`src/rtl/uc_multiciclo_if.sv`:
```
// rtl/uc_multiciclo_if.sv - control bus between the multi-cycle FSM and the datapath/memory
interface uc_multiciclo_if;
  logic [5:0]  OP;
  logic        Zero;
  logic        mem_ready;
  logic        PCWrite;
  logic        PCWriteCond;
  logic        IorD;
  logic        MemRead;
  logic        MemWrite;
  logic        IRWrite;
  logic        MemToReg;
  logic        RegDst;
  logic        RegWrite;
  logic        ALUSrcA;
  logic [1:0]  ALUSrcB;
  logic [2:0]  ALUOp;
  logic        PCSource;
  logic        err;
  logic [31:0] retired;
  logic [3:0]  state;

  modport master (
    input  OP, Zero, mem_ready,
    output PCWrite, PCWriteCond, IorD, MemRead, MemWrite, IRWrite, MemToReg,
           RegDst, RegWrite, ALUSrcA, ALUSrcB, ALUOp, PCSource, err, retired, state
  );

  modport slave (
    output OP, Zero, mem_ready,
    input  PCWrite, PCWriteCond, IorD, MemRead, MemWrite, IRWrite, MemToReg,
           RegDst, RegWrite, ALUSrcA, ALUSrcB, ALUOp, PCSource, err, retired, state
  );
endinterface

```
`src/rtl/uc_multiciclo.sv`:
```
// rtl/uc_multiciclo.sv - multi-cycle MIPS-subset control FSM with memory handshake and timeout
module uc_multiciclo #(
  parameter int WAIT_LIMIT = 15
) (
  input logic             clk,
  input logic             rst,
  uc_multiciclo_if.master bus
);
  localparam int WW = $clog2(WAIT_LIMIT + 1);

  localparam logic [5:0] OP_R    = 6'b000000;
  localparam logic [5:0] OP_MUL  = 6'b011100;
  localparam logic [5:0] OP_LW   = 6'b100011;
  localparam logic [5:0] OP_SW   = 6'b101011;
  localparam logic [5:0] OP_BEQ  = 6'b000100;
  localparam logic [5:0] OP_ADDI = 6'b001000;
  localparam logic [5:0] OP_ANDI = 6'b001100;
  localparam logic [5:0] OP_ORI  = 6'b001101;
  localparam logic [5:0] OP_SLTI = 6'b001010;

  typedef enum logic [3:0] {
    FETCH  = 4'd0,  DECODE = 4'd1,  MEMADR = 4'd2,  MEMRD  = 4'd3,
    MEMWB  = 4'd4,  MEMWR  = 4'd5,  EXEC_R = 4'd6,  RWB    = 4'd7,
    EXEC_I = 4'd8,  IWB    = 4'd9,  BRANCH = 4'd10, HALT   = 4'd11
  } state_t;

  state_t        state, nextState;
  logic [5:0]    opQ;
  logic [WW-1:0] waitCnt;
  logic          errQ;
  logic [31:0]   retiredQ;
  logic          retire;
  logic          memState;
  logic          timeout;

  assign memState = (state == FETCH) || (state == MEMRD) || (state == MEMWR);
  // The last tolerated idle cycle: if memory is still not ready now, give up.
  assign timeout  = !bus.mem_ready && (waitCnt == WW'(WAIT_LIMIT - 1));

  always_comb begin
    nextState = state;
    retire    = 1'b0;
    case (state)
      FETCH:  if (bus.mem_ready) nextState = DECODE;
              else if (timeout)  nextState = HALT;
      DECODE: case (bus.OP)
                OP_LW, OP_SW:                      nextState = MEMADR;
                OP_R, OP_MUL:                      nextState = EXEC_R;
                OP_ADDI, OP_ANDI, OP_ORI, OP_SLTI: nextState = EXEC_I;
                OP_BEQ:                            nextState = BRANCH;
                default:                           nextState = HALT;
              endcase
      MEMADR: nextState = (opQ == OP_LW) ? MEMRD : MEMWR;
      MEMRD:  if (bus.mem_ready) nextState = MEMWB;
              else if (timeout)  nextState = HALT;
      MEMWB:  begin nextState = FETCH; retire = 1'b1; end
      MEMWR:  if (bus.mem_ready) begin nextState = FETCH; retire = 1'b1; end
              else if (timeout)  nextState = HALT;
      EXEC_R: nextState = RWB;
      RWB:    begin nextState = FETCH; retire = 1'b1; end
      EXEC_I: nextState = IWB;
      IWB:    begin nextState = FETCH; retire = 1'b1; end
      BRANCH: begin nextState = FETCH; retire = 1'b1; end
      HALT:   nextState = HALT;
      default: nextState = HALT;
    endcase
  end

  always_ff @(posedge clk or posedge rst) begin
    if (rst) begin
      state    <= FETCH;
      opQ      <= 6'd0;
      waitCnt  <= '0;
      errQ     <= 1'b0;
      retiredQ <= 32'd0;
    end else begin
      state <= nextState;
      if (state == DECODE) opQ <= bus.OP;
      if (nextState != state)                waitCnt <= '0;
      else if (memState && !bus.mem_ready)   waitCnt <= waitCnt + 1'b1;
      if (nextState == HALT) errQ <= 1'b1;
      if (retire) retiredQ <= retiredQ + 32'd1;
    end
  end

  // Strobes are forced low during reset so nothing reaches memory mid-access.
  always_comb begin
    bus.PCWrite     = 1'b0;
    bus.PCWriteCond = 1'b0;
    bus.IorD        = 1'b0;
    bus.MemRead     = 1'b0;
    bus.MemWrite    = 1'b0;
    bus.IRWrite     = 1'b0;
    bus.MemToReg    = 1'b0;
    bus.RegDst      = 1'b0;
    bus.RegWrite    = 1'b0;
    bus.ALUSrcA     = 1'b0;
    bus.ALUSrcB     = 2'b00;
    bus.ALUOp       = 3'b000;
    bus.PCSource    = 1'b0;
    if (!rst) begin
      case (state)
        FETCH:  begin
                  bus.MemRead = 1'b1;
                  bus.ALUSrcB = 2'b01;
                  bus.IRWrite = bus.mem_ready;
                  bus.PCWrite = bus.mem_ready;
                end
        DECODE: bus.ALUSrcB = 2'b11;
        MEMADR: begin bus.ALUSrcA = 1'b1; bus.ALUSrcB = 2'b10; end
        MEMRD:  begin bus.IorD = 1'b1; bus.MemRead = 1'b1; end
        MEMWB:  begin bus.MemToReg = 1'b1; bus.RegWrite = 1'b1; end
        MEMWR:  begin bus.IorD = 1'b1; bus.MemWrite = 1'b1; end
        EXEC_R: begin bus.ALUSrcA = 1'b1; bus.ALUOp = 3'b101; end
        RWB:    begin bus.RegDst = 1'b1; bus.RegWrite = 1'b1; end
        EXEC_I: begin
                  bus.ALUSrcA = 1'b1;
                  bus.ALUSrcB = 2'b10;
                  case (opQ)
                    OP_ANDI: bus.ALUOp = 3'b010;
                    OP_ORI:  bus.ALUOp = 3'b011;
                    OP_SLTI: bus.ALUOp = 3'b100;
                    default: bus.ALUOp = 3'b000;
                  endcase
                end
        IWB:    bus.RegWrite = 1'b1;
        BRANCH: begin
                  bus.ALUSrcA     = 1'b1;
                  bus.ALUOp       = 3'b001;
                  bus.PCWriteCond = 1'b1;
                  bus.PCSource    = 1'b1;
                end
        default: ;
      endcase
    end
  end

  assign bus.err     = errQ;
  assign bus.retired = retiredQ;
  assign bus.state   = state;
endmodule

```
`src/flat_wrapper.sv`:
```
// flat-port wrapper written by rule: the top's interface ports become plain ports
module uc_multiciclo_flat 
#(
  parameter int WAIT_LIMIT = 15
)
  (clk, rst, bus_OP, bus_Zero, bus_mem_ready, bus_PCWrite, bus_PCWriteCond, bus_IorD, bus_MemRead, bus_MemWrite, bus_IRWrite, bus_MemToReg, bus_RegDst, bus_RegWrite, bus_ALUSrcA, bus_ALUSrcB, bus_ALUOp, bus_PCSource, bus_err, bus_retired, bus_state);
  uc_multiciclo_if bus_i ();
  input logic clk;
  input logic rst;
  input wire logic [$bits(bus_i.OP)-1:0] bus_OP;
  input wire logic [$bits(bus_i.Zero)-1:0] bus_Zero;
  input wire logic [$bits(bus_i.mem_ready)-1:0] bus_mem_ready;
  output wire logic [$bits(bus_i.PCWrite)-1:0] bus_PCWrite;
  output wire logic [$bits(bus_i.PCWriteCond)-1:0] bus_PCWriteCond;
  output wire logic [$bits(bus_i.IorD)-1:0] bus_IorD;
  output wire logic [$bits(bus_i.MemRead)-1:0] bus_MemRead;
  output wire logic [$bits(bus_i.MemWrite)-1:0] bus_MemWrite;
  output wire logic [$bits(bus_i.IRWrite)-1:0] bus_IRWrite;
  output wire logic [$bits(bus_i.MemToReg)-1:0] bus_MemToReg;
  output wire logic [$bits(bus_i.RegDst)-1:0] bus_RegDst;
  output wire logic [$bits(bus_i.RegWrite)-1:0] bus_RegWrite;
  output wire logic [$bits(bus_i.ALUSrcA)-1:0] bus_ALUSrcA;
  output wire logic [$bits(bus_i.ALUSrcB)-1:0] bus_ALUSrcB;
  output wire logic [$bits(bus_i.ALUOp)-1:0] bus_ALUOp;
  output wire logic [$bits(bus_i.PCSource)-1:0] bus_PCSource;
  output wire logic [$bits(bus_i.err)-1:0] bus_err;
  output wire logic [$bits(bus_i.retired)-1:0] bus_retired;
  output wire logic [$bits(bus_i.state)-1:0] bus_state;
  assign bus_i.OP = bus_OP;
  assign bus_i.Zero = bus_Zero;
  assign bus_i.mem_ready = bus_mem_ready;
  assign bus_PCWrite = bus_i.PCWrite;
  assign bus_PCWriteCond = bus_i.PCWriteCond;
  assign bus_IorD = bus_i.IorD;
  assign bus_MemRead = bus_i.MemRead;
  assign bus_MemWrite = bus_i.MemWrite;
  assign bus_IRWrite = bus_i.IRWrite;
  assign bus_MemToReg = bus_i.MemToReg;
  assign bus_RegDst = bus_i.RegDst;
  assign bus_RegWrite = bus_i.RegWrite;
  assign bus_ALUSrcA = bus_i.ALUSrcA;
  assign bus_ALUSrcB = bus_i.ALUSrcB;
  assign bus_ALUOp = bus_i.ALUOp;
  assign bus_PCSource = bus_i.PCSource;
  assign bus_err = bus_i.err;
  assign bus_retired = bus_i.retired;
  assign bus_state = bus_i.state;
  uc_multiciclo #(.WAIT_LIMIT(WAIT_LIMIT)) u_core (.clk(clk), .rst(rst), .bus(bus_i));
endmodule
```
`config.mk`:
```
export PLATFORM = ihp-sg13g2
export DESIGN_NAME = uc_multiciclo_flat
export DESIGN_NICKNAME = d
export VERILOG_FILES = /design/src/rtl/uc_multiciclo_if.sv /design/src/rtl/uc_multiciclo.sv /design/src/flat_wrapper.sv
export SDC_FILE = /design/constraint.sdc
export NUM_CORES = 1
export LEC_CHECK = 0
export BUFFER_PORTS_ARGS = -buffer_cell sg13g2_buf_2
export CAP_MARGIN = 10
export CORE_AREA = 17 17 117 120
export DETAILED_ROUTE_END_ITERATION = 6
export DIE_AREA = 0 0 134 137
export PLACE_DENSITY = 0.82
export SETUP_SLACK_MARGIN = 0.05
export SYNTH_ARGS = -nofsm -noshare
export SYNTH_HDL_FRONTEND = slang
export SYNTH_SLANG_ARGS = --single-unit
```
`constraint.sdc`:
```
create_clock -name clk -period 8.3 [get_ports clk]
set_input_delay 2.49 -clock clk [delete_from_list [all_inputs] [get_ports clk]]
set_output_delay 2.49 -clock clk [all_outputs]
set_load 0.05 [all_outputs]
```
`ihp-sg13g2_excerpts/config.mk`:
```
# Some lines of ihp-sg13g2/config.mk
# The design's config.mk overrides what is set with ?=.
export DONT_USE_CELLS += \
sg13g2_lgcp_1 \
sg13g2_sighold \
sg13g2_slgcp_1 \
sg13g2_dfrbp_2
export IO_PLACER_V ?= Metal2
export IO_PLACER_H ?= Metal3
export CORE_MARGIN ?= 17.5
export PLACE_DENSITY ?= 0.65
export MIN_ROUTING_LAYER    ?= Metal2
export MAX_ROUTING_LAYER    ?= Metal5
```
`ihp-sg13g2_excerpts/tech.lef`:
```
# Some lines of ihp-sg13g2/lef/sg13g2_tech.lef
LAYER Metal1
  TYPE ROUTING ;
  DIRECTION HORIZONTAL ;
  PITCH 0.42 ;
  WIDTH 0.16 ;
END Metal1
LAYER Metal2
  TYPE ROUTING ;
  DIRECTION VERTICAL ;
  PITCH 0.48 ;
  WIDTH 0.20 ;
END Metal2
LAYER Metal3
  TYPE ROUTING ;
  DIRECTION HORIZONTAL ;
  PITCH 0.42 ;
  WIDTH 0.20 ;
END Metal3
LAYER Metal4
  TYPE ROUTING ;
  DIRECTION VERTICAL ;
  PITCH 0.48 ;
  WIDTH 0.20 ;
END Metal4
LAYER Metal5
  TYPE ROUTING ;
  DIRECTION HORIZONTAL ;
  PITCH 0.42 ;
  WIDTH 0.20 ;
END Metal5
# Some lines of ihp-sg13g2/lef/sg13g2_stdcell.lef
SITE CoreSite
  CLASS CORE ;
  SIZE 0.48 BY 3.78 ;
END CoreSite
```
`ihp-sg13g2_excerpts/setRC.tcl`:
```
# Some lines of ihp-sg13g2/setRC.tcl
# Resistance in kohm and capacitance in pF, per um of wire. Final timing uses extracted values instead.
set_layer_rc -layer Metal2 -resistance 2.53519E-03 -capacitance 1.69121E-04
set_layer_rc -layer Metal3 -resistance 1.54329E-03 -capacitance 1.82832E-04
set_layer_rc -layer Metal4 -resistance 6.31424E-04 -capacitance 1.66454E-04
set_layer_rc -layer Metal5 -resistance 6.84051E-04 -capacitance 8.57431E-05
set_wire_rc -signal -resistance 2.07259E-03 -capacitance 1.73072E-04
set_wire_rc -clock -resistance 2.48603E-03 -capacitance 1.44812E-04
```
`ihp-sg13g2_excerpts/cells.lib`:
```
/* An excerpt, not the whole library; the values are those that the flow read. Cells: for some kinds
   of gate, the type with the most instances after synthesis of the first run. Some cells of the
   worst setup path after layout of the first run are included. Some of that path's arcs have their
   delay table, in full. Of an arc's conditions, only those that set its delay on the path are kept.
   Everything else is left out. */
/* ihp-sg13g2/lib/sg13g2_stdcell_typ_1p20V_25C.lib */
library (sg13g2_stdcell_typ_1p20V_25C) {
  delay_model : table_lookup;
  capacitive_load_unit (1,pf);
  leakage_power_unit : "1pW";
  time_unit : "1ns";
  voltage_unit : "1V";
  nom_temperature : 25;
  nom_voltage : 1.2;
  operating_conditions (sg13g2_stdcell_typ_1p20V_25C) {
    process : 1;
    temperature : 25;
    voltage : 1.2;
  }
  lu_table_template (TIMING_DELAY_7x7ds1) {
    variable_1 : input_net_transition;
    variable_2 : total_output_net_capacitance;
  }
  cell (sg13g2_a21o_1) {
    area : 12.7008;
    pin (X) {
      direction : "output";
      function : "((A1*A2)+B1)";
      timing () {
        related_pin : "B1";
        timing_sense : positive_unate;
        timing_type : combinational;
        when : "(A1 * !A2)";
        cell_rise (TIMING_DELAY_7x7ds1) {
          index_1 ("0.0186, 0.0966, 0.174, 0.3294, 0.6408, 1.263, 2.5074");
          index_2 ("0.001, 0.0234, 0.039, 0.0648, 0.108, 0.18, 0.3");
          values ( \
            "0.0528939, 0.119182, 0.162454, 0.234033, 0.353477, 0.552233, 0.883901", \
            "0.0869486, 0.154797, 0.198204, 0.269648, 0.389098, 0.588219, 0.919637", \
            "0.1082, 0.178382, 0.221807, 0.293328, 0.412742, 0.611809, 0.94361", \
            "0.137853, 0.21279, 0.256154, 0.327663, 0.447181, 0.64617, 0.977618", \
            "0.178423, 0.263195, 0.306937, 0.377996, 0.497731, 0.696729, 1.02797", \
            "0.22932, 0.331993, 0.376173, 0.446838, 0.56613, 0.765371, 1.09687", \
            "0.294517, 0.42102, 0.470715, 0.5439, 0.663556, 0.86313, 1.19448" \
          );
        }
      }
    }
    pin (A1) {
      direction : "input";
      capacitance : 0.00271758;
      rise_capacitance : 0.00270998;
      fall_capacitance : 0.00272519;
    }
    pin (A2) {
      direction : "input";
      capacitance : 0.00280734;
      rise_capacitance : 0.00285139;
      fall_capacitance : 0.00276328;
    }
    pin (B1) {
      direction : "input";
      capacitance : 0.00263163;
      rise_capacitance : 0.00269596;
      fall_capacitance : 0.00256731;
    }
  }
  cell (sg13g2_buf_1) {
    area : 7.2576;
    pin (X) {
      direction : "output";
      function : "A";
      timing () {
        related_pin : "A";
        timing_sense : positive_unate;
        timing_type : combinational;
        cell_rise (TIMING_DELAY_7x7ds1) {
          index_1 ("0.0186, 0.0966, 0.174, 0.3294, 0.6408, 1.263, 2.5074");
          index_2 ("0.001, 0.0234, 0.039, 0.0648, 0.108, 0.18, 0.3");
          values ( \
            "0.0497009, 0.115315, 0.158891, 0.230819, 0.350969, 0.551218, 0.884669", \
            "0.0829743, 0.149228, 0.192875, 0.26469, 0.385024, 0.585176, 0.91895", \
            "0.103788, 0.170779, 0.214343, 0.286279, 0.406452, 0.606907, 0.940268", \
            "0.132908, 0.202704, 0.246186, 0.317797, 0.437829, 0.63809, 0.971759", \
            "0.172056, 0.249008, 0.292117, 0.363637, 0.483223, 0.683356, 1.01661", \
            "0.224761, 0.315172, 0.358203, 0.429152, 0.5489, 0.747993, 1.08054", \
            "0.295565, 0.406667, 0.45348, 0.525325, 0.64542, 0.845755, 1.1786" \
          );
        }
      }
    }
    pin (A) {
      direction : "input";
      capacitance : 0.00226339;
      rise_capacitance : 0.00229273;
      fall_capacitance : 0.00223405;
    }
  }
  cell (sg13g2_dfrbpq_1) {
    area : 48.9888;
    cell_leakage_power : 510.516;
    pin (Q) {
      direction : "output";
      function : "IQ";
    }
    pin (CLK) {
      direction : "input";
      capacitance : 0.00276968;
      rise_capacitance : 0.00296935;
      fall_capacitance : 0.00253673;
    }
    pin (D) {
      direction : "input";
      capacitance : 0.00141962;
      rise_capacitance : 0.00140953;
      fall_capacitance : 0.00142972;
    }
    pin (RESET_B) {
      direction : "input";
      capacitance : 0.00508666;
      rise_capacitance : 0.00509659;
      fall_capacitance : 0.00507838;
    }
    ff (IQ,IQN) {
      clear : "RESET_B'";
      clocked_on : "CLK";
      next_state : "D";
    }
  }
  cell (sg13g2_nand2_1) {
    area : 7.2576;
    cell_leakage_power : 81.2456;
    pin (Y) {
      direction : "output";
      function : "!(A*B)";
    }
    pin (A) {
      direction : "input";
      capacitance : 0.00288593;
      rise_capacitance : 0.00292764;
      fall_capacitance : 0.00284422;
    }
    pin (B) {
      direction : "input";
      capacitance : 0.00297812;
      rise_capacitance : 0.00309603;
      fall_capacitance : 0.0028602;
    }
  }
  cell (sg13g2_nor3_1) {
    area : 9.072;
    cell_leakage_power : 95.0841;
    pin (Y) {
      direction : "output";
      function : "!(A+B+C)";
    }
    pin (A) {
      direction : "input";
      capacitance : 0.00301098;
      rise_capacitance : 0.00297013;
      fall_capacitance : 0.00305182;
    }
    pin (B) {
      direction : "input";
      capacitance : 0.00302226;
      rise_capacitance : 0.00301265;
      fall_capacitance : 0.00303188;
    }
    pin (C) {
      direction : "input";
      capacitance : 0.00289876;
      rise_capacitance : 0.00297618;
      fall_capacitance : 0.00282134;
    }
  }
  cell (sg13g2_xnor2_1) {
    area : 14.5152;
    cell_leakage_power : 194.767;
    pin (Y) {
      direction : "output";
      function : "!(A^B)";
    }
    pin (A) {
      direction : "input";
      capacitance : 0.00562179;
      rise_capacitance : 0.00565498;
      fall_capacitance : 0.0055886;
    }
    pin (B) {
      direction : "input";
      capacitance : 0.00508831;
      rise_capacitance : 0.00510961;
      fall_capacitance : 0.00506701;
    }
  }
}
```
Yosys cells after proc, flatten, opt, wreduce, memory -nomap -nowiden
Cells that the tools add are included.

storage, ports and cells
  register bits after elaboration = 47
  bits in latches = 0
  RAM bits = 0
  bits in read-only memories = 0
  input bits = 10
  output and inout port bits = 53
  logic and storage cells = 83
  memories = 0

cells by class
  add/subtract/negate cells = 2
  multiply operators = 0
  divide/modulo/power cells = 0
  order comparisons = 0
  eq/ne operators = 25
  shift operators = 0
  muxes and demuxes = 34
  bitwise operators = 0
  reductions and logical operators = 17

operators by type and width
  operator               number
  $eq 6x4->1 const B     7
  $add 32x1->32 const B  1
  $pmux 4 s8             1
  $mux 4                 6
  $eq 4x4->1 const B     5
  $mux 1                 19
  $eq 6x6->1 const B     3
  $pmux 3 s3             2
  $eq 4x3->1 const B     4
  $pmux 4 s4             1
  $reduce_or 4->1        3
  $reduce_or 2->1        5
  $eq 4x2->1 const B     2
  $eq 6x3->1 const B     1
  $eq 6x5->1 const B     1
  $logic_not 6->1        1
  $mux 3                 2
  $pmux 2 s3             1
  $add 4x1->4 const B    1
  $eq 4x1->1 const B     1
  $logic_not 4->1        1
  $ne 4x4->1             1
  $reduce_or 3->1        1
  $logic_and 1x1->1      2
  5 further kinds        6

Logic depth before layout (Yosys ltp)
Gate-level depths: netlist of the first run.

  word-level depth = 7
  mapped depth = 8
  gate-level depth less buffers = 6

Worst setup path after synthesis of the first run
OpenSTA, ideal clock, no wires.

  path kind = input to output
  start point = in rst
  end point = out bus_PCWriteCond
  arrival = 4.065 ns
  data required time = 5.810 ns
  setup slack = 1.745 ns
  stages = 4
  path buffers = 1
  path through = inv_1 -> nand2_1 -> nor2_1 -> buf_1

between the ends
  longest elaborated chain between the ends = 1

ends and longest elaborated chain
  item         line                RTL
  from (decl)  flat_wrapper.sv:9   input logic rst;
  $mux 1       --
  to (decl)    flat_wrapper.sv:14  output wire logic [$bits(bus_i.PCWriteCond)-1:0] bus_PCWriteCond;

No other way between the ends.

Worst setup path after layout of the first run
  start point = in rst
  end point = out bus_ALUOp[0]

between the ends
  longest elaborated chain between the ends = 1

ends and longest elaborated chain
  item       line                  RTL
  $mux 3     uc_multiciclo.sv:101  if (!rst) begin
  to (decl)  flat_wrapper.sv:24    output wire logic [$bits(bus_i.ALUOp)-1:0] bus_ALUOp;

No other way between the ends.

Use of the excerpt's cells after synthesis of the first run
cells by type
  library cell      number  total area (µm²)
  dfrbpq_1          47      2302.5
  xnor2_1           30      435.5
  nand2_1           27      196.0
  nor3_1            18      163.3
  buf_1             9       65.3
  a21o_1            7       88.9
  other types (26)  154     1609.1
  all cells         292     4860.6

Cell delays on the worst setup path of the routed design of the first run
Extracted parasitics: loads include the wires, and delays are computed at the effective capacitance, not at the whole load.

start of the path
  path kind = input to output
  input arrival = 2.4900 ns

arcs
  library cell  arc      transitions   input wire delay (ns)  input transition (ns)  fanout  load capacitance (pF)  cell delay (ns)
  buf_2         A to X   fall to fall  0.0000                 0.0001                 7       0.0264                 0.0862
  inv_1         A to Y   fall to rise  0.0003                 0.0517                 7       0.0441                 0.1604
  buf_1         A to X   rise to rise  0.0004                 0.1829                 5       0.0202                 0.1629
  buf_1         A to X   rise to rise  0.0002                 0.0915                 8       0.0476                 0.2141
  nand2_1       A to Y   rise to fall  0.0005                 0.1986                 2       0.0069                 0.1059
  a21oi_1       B1 to Y  fall to rise  0.0000                 0.0785                 1       0.0040                 0.0838
  a21o_1        B1 to X  rise to rise  0.0000                 0.0711                 1       0.0043                 0.0857
  buf_2         A to X   rise to rise  0.0000                 0.0337                 1       0.0520                 0.1406

end of the path
  arrival = 3.5319 ns
  data required time = 5.8100 ns
  setup slack = 2.2781 ns

==> results.md, run 1 <==
- Result of the run: finished, final reports clean
- Worst hold path class: register to register
- Total setup violations reported at the end of the flow: 0
- Detailed-route DRC error count: 0
- Total Wirelength: 9070 um
- Clock insertion delay at the later pin of the skew report: 230 ps
- Initial core utilization: 0.498
- Final WS setup: 2280 ps
- Sum Neg Setup Slack: 0 ps
- Non-filler cells in the finished layout: ~370
- Antenna diode instance count: 0
- End-of-flow core utilization: 0.570
- Finished Cell Area: between 5000 and 6000 um^2
- Number of clock sinks: 47
- H-tree depth reported by CTS: 3
- Power per cell area: about 140 nW/um^2
- Max-cap violation count: 0
- Count of state elements after synthesis: 47
- Number of hold buffers added after cts: 0
- WP data required: between 5000 and 6000 ps
- Fraction of layout instances using a drive strength above 1: 0.202
- Port bufs: 61
- Vias in the first global route: about 2.4k
- First-pass GRT wire length: 14900 um
- Min cycle time layout: 6020 ps
- Top fanout value on the critical path: 8
- Pin count of the biggest net entering global routing: 9
- Static leakage power: 289 nW
- Setup slack at placement: between 2000 and 2500 ps
- Warning count from the yosys run: 1
- Area taken by flip-flops and latches: between 2000 and 2500 um^2
- Fraction of the yosys area taken by sequential cells: 0.474
- Cell taking the most area after synthesis: sg13g2_dfrbpq_1
- Height of the chip: between 100 and 150 um
- Count of filler cells inserted in the layout: about 550
- Longest individual stage delay on the worst path: 210 ps
- Top achievable clock speed: roughly 170 MHz
- Area of the core: approximately 9800 um^2
- Crit end category: output pin
- Synth unique cells: 32
- Root buffer cell: sg13g2_buf_4
- Worst-Margin Slew: 325 ps
- Final Max Tran Viols: 0
- Number of placed instances with taps included: approximately 360
- Setup repair after global routing missed its margin: no
- Mapped Avg Cell Area: 16.6 um^2
- Global route overflow: 0
- Metal4 Routed Length: between 100 and 150 um
- Number of hold violations in the final report: 0
- Sum of routed wire segments on Metal2: between 4000 and 5000 um
- Final worst path period share: 0.726
- Top library cells by usage in the layout, fill and taps aside: sg13g2_buf_2, sg13g2_dfrbpq_1, sg13g2_xnor2_1
- TritonCTS clock tree: built
- Area fraction of the dominant cell type after synthesis: 0.474
- Number of tap instances: 0
- Max clock buf depth: 2
- Critical path data arrival time: 3530 ps
- Buffers & Inverters on Critical Path: 5
- Remaining number of nets flagged by the antenna check after routing: 0
- Worst hold margin: approximately 290 ps
- Routed len/inst: 24.5 um
- Final estimated routing congestion in global placement: 0.544
- Total power consumption of the routed design: between 700 and 800 uW
- Post-Syn Nets: approximately 300
- Number of instances in the synthesized netlist: just under 300
- Area growth syn-to-layout: 14.4%
- NumNets Final: between 300 and 400
- Number of max-fanout violations in the final report: 0
- Relative slew margins: 0.870
- Cell Rows: 26
- Overall die area: roughly 18000 um^2
- Half-perimeter wire length of the detailed placement result: 7230 um
- Pre-antenna DRT Iters: 4
- Combined area of the multi-input logic cells: around 2300 um^2
- Cell types with the largest area share after synthesis: sg13g2_dfrbpq_1, sg13g2_xnor2_1, sg13g2_nand2_1
- Total via count in the routed design: between 2k and 2.5k
- Setup CP Type: input pin to output pin
- Routed wl Metal3: between 3000 and 4000 um
- Worst vdd rail ir drop: about 1.2 mV
- Critical path launch point type: input pin
- Clock transition time at the flip-flop clock pins of the worst setup and hold paths: approximately 40 ps
- Number of gates resized after CTS: 0
- Drt initial violations: 136
- Worst clock skew: 3.47 ps
- I/O Pins: between 60 and 70
- Antenna violations before repair: 0
- Aggregate global-route resource usage: 0.0706
- Via density: just over 6
- Commonest non-fill, non-tap cell in the layout: sg13g2_buf_2
- Ys flop type: sg13g2_dfrbpq_1
- Cell area after synthesis: around 5000 um^2
- Total cell area at the placement stage: ~5400 um^2
- TritonCTS Buffers: 9
- Number of buffers inserted to repair setup after CTS: 0
- Kind of cell with the highest combined delay on the critical path: buffers and inverters
- Crit-path cells: buf_2 > inv_1 > buf_1 > buf_1 > nand2_1 > a21oi_1 > a21o_1 > buf_2
- Die width: about 130 um
- Standard cell with the maximum stage delay on the critical path: sg13g2_buf_1
==> synthesized netlist by cell type (all sizes together), types with 6 or more instances <==
master / number
xor2: 10
or2: 7
a22oi: 6
buf: 15
inv: 12
nand2: 27
o21ai: 12
nor3: 19
xnor2: 30
a21o: 7
nor4: 7
nand4: 14
nor2b: 8
nand2b: 8
nor2: 16
nand3: 16
dfrbpq: 47
a21oi: 9
==> final cells by class <==
class,count,share of cell area
multi-input combinational,218,0.420
clock buffer,9,0.0235
inverter,12,0.0117
timing repair buffer,84,0.129
clock inverter,1,0.000978
sequential,47,0.414
==> routing by layer <==
layer | part of all wire | GRT usage
Metal5 | 0 | 0
Metal3 | 0.44 | 0.110
Metal2 | 0.55 | 0.179
Metal4 | 0.016 | 0
==> sequential cells by signal, indices dropped and copies added (netlist names) <==
register / cells
u_core.bus.retired: 32
u_core.bus.err: 1
u_core.opQ: 6
u_core.waitCnt: 4
u_core.bus.state: 4
==> worst paths after layout <==
kind,startpoint,to,slack (ps),cells past startpoint
worst max-delay path,rst,bus_ALUOp[0],2280,8
worst min-delay path,u_core.bus.retired[17]$_DFFE_PP0P_,u_core.bus.retired[17]$_DFFE_PP0P_,290,1
worst max register to register,u_core.bus.state[0]$_DFF_PP0_,u_core.waitCnt[1]$_DFFE_PP0P_,6230,9
worst min register to register,u_core.bus.retired[17]$_DFFE_PP0P_,u_core.bus.retired[17]$_DFFE_PP0P_,290,1
max in group asynchronous,rst,u_core.bus.retired[16]$_DFFE_PP0P_,4980,5
min in group asynchronous,rst,u_core.waitCnt[0]$_DFFE_PP0P_,2650,2
==> where the power goes <==
part / internal (mW) / switching [mW] / total [mW]
sequential: 0.359 / 0.0256 / 0.385
combinational: 0.0996 / 0.190 / 0.290
clock: 0.0401 / 0.0459 / 0.0862
total: 0.499 / 0.261 / 0.761
==> cells by family after synthesis <==
family                 after synthesis  synth area share
AND/OR/NAND/NOR                    138             0.269
flip-flops                          47             0.474
XOR/XNOR                            40             0.119
AO/OA/AOI/OAI                       35            0.0739
buffers and inverters               27            0.0452
multiplexers                         5            0.0187
No activity file was read; power rests on OpenSTA's default activity.
==> run 2, diff against run 1 <==
Clock period 8.3 ns to 5.75 ns, I/O delays scaled along.
==> run 2 against run 1 <==
Sequential power up 45%. Global-route usage about the same. Worst hold slack worse by 3.4 ps. Clock power up 44%. Design area grew 0.13%. Die area is the same. Critical path depth shrank 1. Cell count up 0.27%. Total power rose by 45%. Clock skew grew 2.3 ps. Via count up 3.2%. Flip-flop and latch count unchanged.
==> results.md, run 2 (synthesized netlist as in run 1, its figures left out) <==
- TritonCTS clock tree: built
- RR Endpoint: u_core.bus.retired[22]$_DFFE_PP0P_
- Top fanout value on the critical path: 7 (-1)
- TritonCTS Buffers: 9 (unchanged)
- Critical path launch point type: input pin
- Remaining number of nets flagged by the antenna check after routing: 0 (unchanged)
- First-pass GRT wire length: 14900 um (+0.14%)
- Relative slew margins: 0.875 (+0.00477)
- Root buffer cell: sg13g2_buf_4
- Worst hold start: u_core.bus.err$_DFFE_PP0P_
- Max clock buf depth: 2 (unchanged)
- Internal reg-to-reg setup slack: 3790 ps (-2440 ps)
- Result of the run: finished, final reports clean
- Standard cell with the maximum stage delay on the critical path: sg13g2_buf_1
- Longest individual stage delay on the worst path: 190 ps (-20 ps)
- Finished Cell Area: 5570 um^2 (+0.13%)
- Via density: 6.22 (+2.9%)
- Sum Neg Setup Slack: 0 ps (unchanged)
- Pin count of the biggest net entering global routing: 9 (unchanged)
- Commonest non-fill, non-tap cell in the layout: sg13g2_buf_2
- Antenna diode instance count: 0 (unchanged)
- Number of tap instances: 0 (unchanged)
- Setup slack at placement: 1500 ps (-761 ps)
- Area of the core: 9770 um^2 (unchanged)
- Height of the chip: 137 um (unchanged)
- Number of placed instances with taps included: 362 (+0.28%)
- Initial core utilization: 0.498 (unchanged)
- Final worst path period share: 0.738
- Number of max-fanout violations in the final report: 0 (unchanged)
- Detailed-route DRC error count: 0 (unchanged)
- Total via count in the routed design: 2314 (+3.2%)
- Max-cap violation count: 0 (unchanged)
- Worst-Margin Slew: 313 ps (-12.0 ps)
- Vias in the first global route: 2334 (-1.1%)
- Total power consumption of the routed design: 1.10 mW (+45%)
- Static leakage power: 288 nW (-0.24%)
- Pre-antenna DRT Iters: 4 (unchanged)
- Buffers & Inverters on Critical Path: 4 (-1)
- Crit-path cells: buf_2 > inv_1 > buf_1 > nand2_1 > a21oi_1 > a21o_1 > buf_2
- Number of buffers inserted to repair setup after CTS: 0 (unchanged)
- Routed len/inst: 24.7 um (+1.0%)
- Routed wl Metal3: 3960 um (+0.43%)
- Area growth syn-to-layout: 14.6%
- Clock transition time at the flip-flop clock pins of the worst setup and hold paths: 40 ps (about the same)
- H-tree depth reported by CTS: 3 (unchanged)
- Setup CP Type: input pin to output pin
- Startpoint of the worst-slack reg-to-reg timing path: u_core.bus.state[1]$_DFF_PP0_
- Port bufs: 61 (unchanged)
- Number of hold buffers added after cts: 0 (unchanged)
- NumNets Final: 383 (+0.26%)
- Total setup violations reported at the end of the flow: 0 (unchanged)
- Worst vdd rail ir drop: 2.70 mV (+120%)
- Worst hold margin: 286 ps (-3.44 ps)
- Total cell area at the placement stage: 5430 um^2 (+0.13%)
- Power per cell area: 198 nW/um^2 (+44%)
- I/O Pins: 63 (unchanged)
- Cell repeated most along the worst path: sg13g2_buf_2
- Die width: 134 um (unchanged)
- Top library cells by usage in the layout, fill and taps aside: sg13g2_buf_2, sg13g2_dfrbpq_1, sg13g2_xnor2_1
- Setup repair after global routing missed its margin: no
- Number of clock sinks: 47 (unchanged)
- Cell depth of the worst hold path: 1 (unchanged)
- Final estimated routing congestion in global placement: 0.545 (about the same)
- Number of hold violations in the final report: 0 (unchanged)
- Flip-flop count of the largest register after layout: 32 (unchanged)
- Fraction of layout instances using a drive strength above 1: 0.202 (-0.000543)
- Min cycle time layout: between 4000 and 5000 ps
- Overall die area: 18400 um^2 (unchanged)
- Antenna violations before repair: 0 (unchanged)
- Final WS setup: 1510 ps (-771 ps)
- Aggregate global-route resource usage: 0.0711 (+0.000438)
- Worst reg2reg path depth: 9 (unchanged)
- End-of-flow core utilization: 0.570 (+0.000743)
- Total Wirelength: 9190 um (+1.3%)
- Global route overflow: 0 (unchanged)
- Cell Rows: 26 (unchanged)
- Drt initial violations: 145 (+6.6%)
- Sum of routed wire segments on Metal2: 5030 um (+0.96%)
- Clock insertion delay at the later pin of the skew report: 230 ps (about the same)
- Critical path data arrival time: 2520 ps (-1010 ps)
- Non-filler cells in the finished layout: 372 (+0.27%)
- Top achievable clock speed: around 240 MHz
- Worst clock skew: 5.74 ps (+2.27 ps)
- Half-perimeter wire length of the detailed placement result: 7340 um (+1.5%)
- Number of gates resized after CTS: 0 (unchanged)
- Worst hold path class: register to register
- Kind of cell with the highest combined delay on the critical path: buffers and inverters
- WP data required: 4030 ps (-1780 ps)
- Final Max Tran Viols: 0 (unchanged)
- Worst Hold Path EP: u_core.bus.err$_DFFE_PP0P_
- Crit end category: output pin
- Metal4 Routed Length: 184 um (+30%)
run 2: worst reg2reg max path, delay by kind of cell (launching register included):
kind          cells  stage delay, ps
mux               2             350
buf+inv           3             450
simple gates      3             710
flops             1             220
xor+xnor          1             120
run 2: layer usage:
layer / track usage / share of wire / vias up
Metal3: 0.109 / 0.43 / 40
Metal4: 0 / 0.020 / 3
Metal5: 0 / 0.00065 / -
Metal1: - / - / 1211
Metal2: 0.183 / 0.55 / 1060
run 2: worst max path at each step:
stage / cells after the start / start / endpoint / slack, ps
after CTS: 7 / rst / bus_ALUOp[0] / 1500
final: 7 / rst / bus_ALUOp[0] / 1510
after floorplan: 4 / rst / bus_PCWriteCond / 720
after global placement: 7 / rst / bus_ALUOp[0] / 1510
after detailed placement: 7 / rst / bus_ALUOp[0] / 1500
after global routing: 7 / rst / bus_ALUOp[0] / 1410
run 2: layout make-up:
cell class | count | area [um^2]
multi-input combinational | 218 | 2340
fill | 541 | 4190
sequential | 47 | 2300
clock inverter | 1 | 5.44
timing repair buffer | 85 | 728
inverter | 12 | 65.3
clock buffer | 9 | 131
run 2: where the power goes:
part | internal [mW] | switching, mW
Clock | 0.0580 | 0.0656
Sequential | 0.519 | 0.0401
Combinational | 0.144 | 0.274
